--- src/rtl/pico_load_ctrl.sv ---
// pico_load_ctrl
// Arbitrates a single-port program BRAM between a JTAG program loader and
// a small soft processor, and sequences the processor reset around loads.
//
// States:
//   HOLD | processor held in reset, counting HOLD_CYCLES before release
//   RUN  | processor running, owns the BRAM for instruction fetch
//   LOAD | loader session active, loader owns the BRAM
//
// Ports:
//   clk, rst_n                 system clock, async active-low reset
//   jtag_en/we/addr/din/rst    loader access and processor-reset request
//   jtag_dout                  loader readback (BRAM read data)
//   cpu_address/bram_enable    processor fetch port
//   cpu_instruction            fetched instruction (BRAM read data)
//   cpu_reset                  active-high processor reset
//   bram_en/we/addr/din/dout   BRAM port (1-cycle read latency)
//   load_done                  one-cycle pulse when a load session ends
//   word_count, checksum       write count / sum of the current or last session
module pico_load_ctrl #(
  parameter int ADDR_WIDTH  = 10,
  parameter int HOLD_CYCLES = 16
) (
  input  logic                  clk,
  input  logic                  rst_n,
  input  logic                  jtag_en,
  input  logic                  jtag_we,
  input  logic [ADDR_WIDTH-1:0] jtag_addr,
  input  logic [17:0]           jtag_din,
  input  logic                  jtag_rst,
  output logic [17:0]           jtag_dout,
  input  logic [ADDR_WIDTH-1:0] cpu_address,
  input  logic                  cpu_bram_enable,
  output logic [17:0]           cpu_instruction,
  output logic                  cpu_reset,
  output logic                  bram_en,
  output logic                  bram_we,
  output logic [ADDR_WIDTH-1:0] bram_addr,
  output logic [17:0]           bram_din,
  input  logic [17:0]           bram_dout,
  output logic                  load_done,
  output logic [ADDR_WIDTH:0]   word_count,
  output logic [17:0]           checksum
);

  typedef enum logic [1:0] {
    ST_HOLD = 2'd0,
    ST_RUN  = 2'd1,
    ST_LOAD = 2'd2
  } state_t;

  localparam logic [7:0]          HOLD_LAST = 8'(HOLD_CYCLES - 1);
  localparam logic [ADDR_WIDTH:0] WC_MAX    = {1'b1, {ADDR_WIDTH{1'b0}}};
  localparam logic [ADDR_WIDTH:0] WC_ONE    = (ADDR_WIDTH+1)'(1);

  state_t                state_q, state_d;
  logic [7:0]            hold_cnt_q, hold_cnt_d;
  logic                  load_done_q, load_done_d;
  logic [ADDR_WIDTH:0]   word_count_q, word_count_d;
  logic [17:0]           checksum_q, checksum_d;

  logic req;
  logic wr;
  logic loader_owns;

  assign req = jtag_en | jtag_rst;
  assign wr  = jtag_en & jtag_we;
  // Ownership follows the raw request so the loader's first access, made on
  // the same cycle the request appears, is not lost to the processor.
  assign loader_owns = (state_q == ST_LOAD) | req;

  always_ff @(posedge clk or negedge rst_n) begin
    if (!rst_n) begin
      state_q      <= ST_HOLD;
      hold_cnt_q   <= '0;
      load_done_q  <= 1'b0;
      word_count_q <= '0;
      checksum_q   <= '0;
    end else begin
      state_q      <= state_d;
      hold_cnt_q   <= hold_cnt_d;
      load_done_q  <= load_done_d;
      word_count_q <= word_count_d;
      checksum_q   <= checksum_d;
    end
  end

  always_comb begin
    state_d     = state_q;
    hold_cnt_d  = hold_cnt_q;
    load_done_d = 1'b0;
    case (state_q)
      ST_HOLD: begin
        if (req) begin
          state_d    = ST_LOAD;
          hold_cnt_d = '0;
        end else if (hold_cnt_q == HOLD_LAST) begin
          state_d    = ST_RUN;
          hold_cnt_d = '0;
        end else begin
          hold_cnt_d = hold_cnt_q + 8'd1;
        end
      end
      ST_RUN: begin
        if (req) state_d = ST_LOAD;
      end
      ST_LOAD: begin
        if (!req) begin
          state_d     = ST_HOLD;
          hold_cnt_d  = '0;
          // Registered, so the pulse lines up with the first HOLD cycle.
          load_done_d = 1'b1;
        end
      end
      default: begin
        state_d    = ST_HOLD;
        hold_cnt_d = '0;
      end
    endcase
  end

  always_comb begin
    word_count_d = word_count_q;
    checksum_d   = checksum_q;
    if (state_q != ST_LOAD && req) begin
      // Session entry restarts the statistics, counting an entry-cycle write.
      word_count_d = wr ? WC_ONE : '0;
      checksum_d   = wr ? jtag_din : '0;
    end else if (state_q == ST_LOAD && wr) begin
      if (word_count_q != WC_MAX) word_count_d = word_count_q + WC_ONE;
      checksum_d = checksum_q + jtag_din;
    end
  end

  always_comb begin
    bram_en   = 1'b0;
    bram_we   = 1'b0;
    bram_addr = cpu_address;
    bram_din  = '0;
    if (loader_owns) begin
      bram_en   = jtag_en;
      bram_we   = wr;
      bram_addr = jtag_addr;
      bram_din  = jtag_din;
    end else if (state_q == ST_RUN) begin
      bram_en   = cpu_bram_enable;
      bram_addr = cpu_address;
    end
  end

  assign jtag_dout       = bram_dout;
  assign cpu_instruction = bram_dout;
  assign cpu_reset       = !((state_q == ST_RUN) && !req);
  assign load_done       = load_done_q;
  assign word_count      = word_count_q;
  assign checksum        = checksum_q;

endmodule
--- config.mk ---
export PLATFORM = ihp-sg13g2
export DESIGN_NAME = pico_load_ctrl
export DESIGN_NICKNAME = d
export VERILOG_FILES = /design/src/rtl/pico_load_ctrl.sv
export SDC_FILE = /design/constraint.sdc
export NUM_CORES = 1
export LEC_CHECK = 0
export ABC_AREA = 1
export BUFFER_PORTS_ARGS = -buffer_cell sg13g2_buf_1
export CAP_MARGIN = 30
export CELL_PAD_IN_SITES_DETAIL_PLACEMENT = 1
export CELL_PAD_IN_SITES_GLOBAL_PLACEMENT = 2
export CORE_MARGIN = 22
export CORE_UTILIZATION = 29
export DETAILED_ROUTE_END_ITERATION = 10
export PLACE_DENSITY_LB_ADDON = 0.15
export SYNTH_ARGS = -nofsm -noshare
export SYNTH_HDL_FRONTEND = slang
export SYNTH_SLANG_ARGS = --single-unit
export TNS_END_PERCENT = 5
--- constraint.sdc ---
create_clock -name clk -period 5.4 [get_ports clk]
set_input_delay 0.54 -clock clk [delete_from_list [all_inputs] [get_ports clk]]
set_output_delay 0.54 -clock clk [all_outputs]
set_load 0.1 [all_outputs]
==> results.py, run 1 <==
metrics = {
    "place": {
        "placedCellCount": 535,
        "place_congestion": 0.5008,
        "place_area_um2": 5913,
        "io_buffers": 104,
        "dp_hpwl_mm": 11.80,
        "preCtsSetupSlack_ns": 2.762,
    },
    "synthesis": {
        "syn_area_per_cell_um2": 11.72,
        "netlist_area_um2": 5354,
        "synth_warnings": 1,
        "synth_top_cell_by_area": "dfrbpq_1",
        "synth_most_common_cell": "nand2_1",
        "yosysSeqAreaShare": 0.3660,
        "synth_cells": 457,
        "netlist.area_leader.share": 0.3660,
        "synth.area.top_cells": "dfrbpq_1 (37%), nand2_1 (12%), inv_1 (8.4%)",
        "netlist_top_cells_count": "nand2_1 (89), inv_1 (83), buf_1 (44)",
        "synth_nets": 519,
        "synth_seq_cells": 40,
        "synth_flop_cell": "dfrbpq_1",
        "synthDistinctLibCells": 23,
    },
    "timing": {
        "hold_viol_final": 0,
        "worst_slack_ns": 2.805,
        "tightest_slew_ns": 0.5199,
        "finalSetupViolCount": 0,
        "max_slew_margin": 0.7927,
        "drv_fanout": 0,
        "hold_ws_ns": 0.2981,
        "min_period_over_period": 0.4805,
        "fin_worst_skew_ns": 0.003900,
        "rsz0062_at_grt": "no",
        "slew_viol_final": 0,
        "min_period_ns": 2.595,
        "max_freq_mhz": 385.4,
        "tns_ns": 0,
    },
    "worst_hold_path": {
        "hp-start": "hold_cnt_q[5]",
        "hold_depth": 2,
        "hold_class": "reg2reg",
        "hold_end": "hold_cnt_q[5]",
    },
    "floorplanning": {
        "die_w_um": 179.9,
        "die_area_um2": 32360,
        "num_rows": 35,
        "taps": 0,
        "core_area_um2": 17910,
        "die_h_um": 179.9,
        "io_pins": 159,
        "start_util": 0.2990,
    },
    "run": {
        "cap_violations": 0,
    },
    "global_routing": {
        "grt_antenna_before_repair": 0,
        "metal3_usage": 0.09246,
        "grt_max_degree": 9,
        "grt.metal2_usage": 0.1457,
        "grt_pass1_vias": 3231,
        "busiest_layer": "Metal2",
        "grt_usage": 0.05859,
        "grtUsagemetal4": 0.002714,
        "grt_pass1_wl_mm": 21.20,
        "grt-ovfl-total": 0,
    },
    "clock_network": {
        "clk_pin_slew_ns": 0.04,
        "hold_buffers": 0,
        "clk_latency_ns": 0.23,
        "clock-sinks": 40,
        "root_buffer": "buf_4",
        "cts_buffer_depth": 2,
        "htree_levels": 3,
        "cts_buffers": 9,
        "post-cts-setup-buffers": 0,
        "cts-resized-gates": 0,
        "cts_tree": "done",
    },
    "routing": {
        "dr.pass1.iters": 4,
        "wl_mm": 13.98,
        "drc": 0,
        "ant_nets": 0,
        "wl_per_cell_um": 25.69,
        "viasPerCell": 5.485,
        "drt_iter0_drc": 91,
        "vias": 2984,
    },
    "power_and_ir_drop": {
        "vdd_drop_max_uv": 3528,
        "power-per-cell-area_nw_per_um2": 200.0,
        "p_leak_nw": 702.7,
    },
    "run_status": {
        "outcome": "completed",
    },
    "worst_setup_path": {
        "rrSetupSlack_ns": 3.28,
        "reg2regPathDepth": 21,
        "path_cells": "buf_1 > nor2_1 > inv_1 > nor2_1 > buf_1 > buf_1 > nor2_1 > buf_1",
        "cp_slowest_cell": "nor2_1",
        "reg2reg_to": "checksum[17]",
        "crit_path_end_kind": "output port",
        "arrival_ns": 2.05,
        "cp_common_cell": "buf_1",
        "max_stage_delay_ns": 0.30,
        "cp.required_ns": 4.86,
        "worstPathBufferInverterCount": 5,
        "regToRegStartpoint": "checksum[1]",
        "setup.worst_path.start_class": "primary input",
        "path_max_fanout": 8,
        "critPathKind": "in2out",
        "cp_top_family": "buffers and inverters",
    },
    "cells_and_area": {
        "antenna_cells": 0,
        "area_growth_pct": 12.88,
        "final_cell_count_no_fill": 544,
        "fin_nets": 608,
        "drive_above_1_share": 0.04412,
        "stdcell_area_um2": 6044,
    },
}
## tightest hold or removal path: cells and delay by family (launching register included)
kind / cells / cell delay (ns)
flip-flops: 1 / 0.18
AO/OA/AOI/OAI: 1 / 0.05
AND/OR/NAND/NOR: 1 / 0.04
## layout by cell type (no fill, tap or decap)
master	synthesis	layout
nor2b_1	6	6
nor2_2	2	2
nor4_1	1	1
inv_2	4	4
nand2b_1	6	6
a21oi_1	41	41
nand3_1	27	27
o21ai_1	12	12
nand2b_2	3	3
nand2_1	89	89
inv_1	83	83
nor3_1	13	13
xor2_1	2	2
nand2_2	6	6
nor2_1	35	35
mux2_1	10	10
nand3b_1	13	13
xnor2_1	1	1
dfrbpq_1	40	40
a22oi_1	16	16
buf_4	1	9
buf_1	44	123
nand4_1	2	2
## stage by stage
stage          utilization  power (mW)
5_1_grt             0.3375       1.283
6_report            0.3375       1.209
2_1_floorplan            -       1.024
3_3_place_gp        0.3302       1.077
4_1_cts             0.3375       1.226
3_5_place_dp        0.3302       1.086
## cells by family (layout without fill, tap and decap cells)
| family | count (synthesis) | after routing | share of synthesized area |
|---|---|---|---|
| and+or+nand+nor | 203 | 203 | 0.3176 |
| buffers and inverters | 132 | 219 | 0.1522 |
| AOI/OAI and AO/OA | 69 | 69 | 0.1222 |
| DFF | 40 | 40 | 0.3660 |
| muxes | 10 | 10 | 0.03389 |
| xor gates and xnor gates | 3 | 3 | 0.008134 |
## how the worst max path moves through the flow
stage	from	to	depth (start not counted)
after detailed placement	jtag_en	bram_din[9]	8
after floorplan	jtag_en	bram_en	4
after global routing	jtag_en	bram_din[9]	8
after CTS	jtag_en	bram_din[9]	8
final	jtag_en	bram_din[9]	8
after global placement	jtag_en	bram_din[9]	8
## power by group
| part | internal (mW) | switching (mW) |
|---|---|---|
| sequential | 0.482 | 0.0331 |
| clock | 0.0613 | 0.0739 |
| combinational | 0.130 | 0.428 |
## routing by layer
metal / vias to the layer above / part of all wire / wire, um
Metal5: - / 0 / 0
Metal2: 1348 / 0.56 / 7829
Metal4: 0 / 0.0093 / 130
Metal3: 15 / 0.43 / 6017
Metal1: 1621 / - / -
## registers in the layout (all words and copies together) (netlist names)
signal,flops
load_done,1
state_q,2
checksum,18
word_count,11
hold_cnt_q,8
## area by class of cell
class                           instances  area [um2]
Clock buffer                            9       130.6
Sequential cell                        40        1960
Timing Repair Buffer                  123       892.7
Multi-Input combinational cell        285        2580
Inverter                               87       480.8
Fill cell                            1422       11860
No activity file was read; power rests on OpenSTA's default activity.
==> run 2, diff against run 1 <==
--- a/config.mk
+++ b/config.mk
@@ -5,13 +5,13 @@
 export SDC_FILE = /design/constraint.sdc
 export NUM_CORES = 1
 export LEC_CHECK = 0
-export ABC_AREA = 1
+export ABC_AREA = 0
 export BUFFER_PORTS_ARGS = -buffer_cell sg13g2_buf_1
 export CAP_MARGIN = 30
 export CELL_PAD_IN_SITES_DETAIL_PLACEMENT = 1
 export CELL_PAD_IN_SITES_GLOBAL_PLACEMENT = 2
 export CORE_MARGIN = 22
-export CORE_UTILIZATION = 29
+export CORE_UTILIZATION = 27
 export DETAILED_ROUTE_END_ITERATION = 10
 export PLACE_DENSITY_LB_ADDON = 0.15
 export SYNTH_ARGS = -nofsm -noshare
==> constraint.sdc (replaced) <==
create_clock -name clk -period 2.3 [get_ports clk]
set_input_delay 0.23 -clock clk [delete_from_list [all_inputs] [get_ports clk]]
set_output_delay 0.23 -clock clk [all_outputs]
set_load 0.1 [all_outputs]
==> results.py, run 2 <==
metrics = {
    "floorplanning": {
        "io_pins": 159,
        "num_rows": 39,
        "die_h_um": 194.3,
        "die_w_um": 194.3,
        "core_area_um2": 22150,
        "start_util": 0.2755,
        "taps": 0,
        "die_area_um2": 37760,
    },
    "timing": {
        "min_period_over_period": 0.7839,
        "drv_fanout": 0,
        "hold_ws_ns": 0.2821,
        "max_freq_mhz": 554.7,
        "fin_worst_skew_ns": 0.006149,
        "rsz0062_at_grt": "no",
        "finalSetupViolCount": 0,
        "max_slew_margin": 0.8190,
        "min_period_ns": 1.803,
        "tightest_slew_ns": 0.4537,
        "hold_viol_final": 0,
        "tns_ns": 0,
        "slew_viol_final": 0,
    },
    "cells_and_area": {
        "fin_nets": 591,
        "largest_reg_flops": 18,
        "stdcell_area_um2": 6624,
        "ff_latch_area_um2": 1960,
        "multi_input_area_um2": 3308,
        "drive_above_1_share": 0.05313,
        "antenna_cells": 0,
        "fillers": 1700,
        "mostFrequentLayoutCells": "buf_1 (125), nor2_1 (53), o21ai_1 (47)",
        "final_common_cell": "buf_1",
        "area_growth_pct": 8.564,
    },
    "synthesis": {
        "synth_comb_area_leader": "simple AND/OR/NAND/NOR gates",
        "synth_top_cell_by_area": "dfrbpq_1",
        "synth_nets": 516,
        "synth_flop_cell": "dfrbpq_1",
        "synth_simple_gate_area_frac": 0.2438,
        "netlist.area_leader.share": 0.3212,
        "synth_compound_area_frac": 0.1700,
        "synthXorXnorAreaFrac": 0.07137,
        "synth.area.mux_share": 0.05680,
        "netlist_top_cells_count": "buf_1 (59), nor2_1 (53), o21ai_1 (47)",
        "synth_most_common_cell": "buf_1",
        "yosysSeqAreaShare": 0.3212,
        "synth_seq_cells": 40,
        "netlist_area_um2": 6102,
        "synth.area.top_cells": "dfrbpq_1 (32%), buf_1 (7.0%), o21ai_1 (7.0%)",
        "synth_cells": 454,
        "synthDistinctLibCells": 36,
        "syn_area_per_cell_um2": 13.44,
        "synth_warnings": 1,
    },
    "routing": {
        "vias": 3181,
        "wl_per_cell_um": 31.24,
        "drt_iter0_drc": 100,
        "wl_mm": 16.47,
        "ant_nets": 0,
        "viasPerCell": 6.036,
        "dr.pass1.iters": 4,
        "drc": 0,
    },
    "worst_setup_path": {
        "cp.required_ns": 2.35,
        "setup.worst_path.start_class": "register",
        "reg2reg_to": "checksum[15]",
        "reg2regPathDepth": 10,
        "arrival_ns": 1.85,
        "regToRegStartpoint": "checksum[1]",
        "crit_path_end_kind": "register",
        "rrSetupSlack_ns": 0.50,
        "critPathKind": "reg2reg",
        "critPathLaunch": "checksum[1]",
        "endpoint": "checksum[15]",
        "path_max_fanout": 6,
    },
    "run": {
        "cap_violations": 0,
    },
    "clock_network": {
        "cts_tree": "done",
        "root_buffer": "buf_8",
        "cts_buffer_depth": 2,
        "cts_buffers": 9,
        "clock-sinks": 40,
        "clk_latency_ns": 0.18,
        "post-cts-setup-buffers": 0,
        "htree_levels": 3,
        "cts-resized-gates": 0,
        "hold_buffers": 0,
        "clk_pin_slew_ns": 0.03,
    },
    "global_routing": {
        "grt_usage": 0.05845,
        "grt-ovfl-total": 0,
        "grt_pass1_vias": 3454,
        "grt_antenna_before_repair": 0,
        "grt_max_degree": 9,
        "grt_pass1_wl_mm": 24.67,
    },
    "place": {
        "place_area_um2": 6412,
        "place_congestion": 0.5064,
        "dp_hpwl_mm": 13.44,
        "io_buffers": 104,
    },
    "power_and_ir_drop": {
        "vdd_drop_max_uv": 4378,
        "p_leak_nw": 946.0,
        "power-per-cell-area_nw_per_um2": 494.7,
    },
    "run_status": {
        "outcome": "completed",
    },
    "worst_hold_path": {
        "hold_class": "in2reg",
    },
}
-- run 2: cell types whose count changed in the layout (fill, tap and decap cells not counted), moves of 11 or more --
cell	previous run	this run
and2_1	0	16
nand3b_1	13	2
o21ai_1	12	47
a21oi_1	41	24
nor2_1	35	53
xnor2_1	1	21
inv_1	83	19
nand2_1	89	35
a21o_1	0	13
-- run 2: worst min-delay path by stage --
stage               cells past startpoint             to           from
floorplan                               1  hold_cnt_q[7]  hold_cnt_q[7]
global placement                        1  hold_cnt_q[2]  hold_cnt_q[2]
detailed placement                      1  hold_cnt_q[7]  hold_cnt_q[7]
CTS                                     3    checksum[8]    jtag_din[8]
global route                            3    checksum[3]    jtag_din[3]
finish                                  3    checksum[8]    jtag_din[8]
-- run 2: cells by family (layout without fill, tap and decap cells) --
logic type,Yosys count,in the layout
buffers and inverters,90,163
multiplexers,19,19
XOR/XNOR,30,30
flip-flops,40,40
AO/OA/AOI/OAI,103,103
AND/OR/NAND/NOR,172,172
-- run 2: through the flow --
step	total power, mW	setup WS, ns	instances	util
after global routing	3.462	0.3305	527	0.2991
after floorplan	2.730	0.2978	454	-
final	3.277	0.4971	527	0.2991
after detailed placement	2.807	0.3549	518	0.2895
after global placement	2.790	0.4091	518	0.2895
after CTS	3.320	0.4744	527	0.2991
-- run 2: cell type report --
type,count,share of cell area
clock buffer,9,0.03205
sequential,40,0.2958
inverter,19,0.01561
multi-input combinational,324,0.4993
timing repair buffer,135,0.1572
-- run 2: critical path, cell delays in order (launching register included) --
cell	delay, ns
dfrbpq_1	0.22
a22oi_1	0.10
or4_1	0.13
a22oi_1	0.13
or4_1	0.27
a221oi_1	0.23
o21ai_1	0.13
a21oi_2	0.13
mux2_1	0.19
a22oi_1	0.09
o21ai_1	0.06
-- run 2: report_power, final --
group | internal [mW] | switching, mW
logic | 0.407 | 1.07
registers | 1.16 | 0.147
clock network | 0.288 | 0.209
-- run 2: layer usage --
layer   GRT usage  wire length [um]
Metal2     0.1376              8313
Metal3    0.09897              8078
Metal4   0.001445                73
Metal5          0                 0
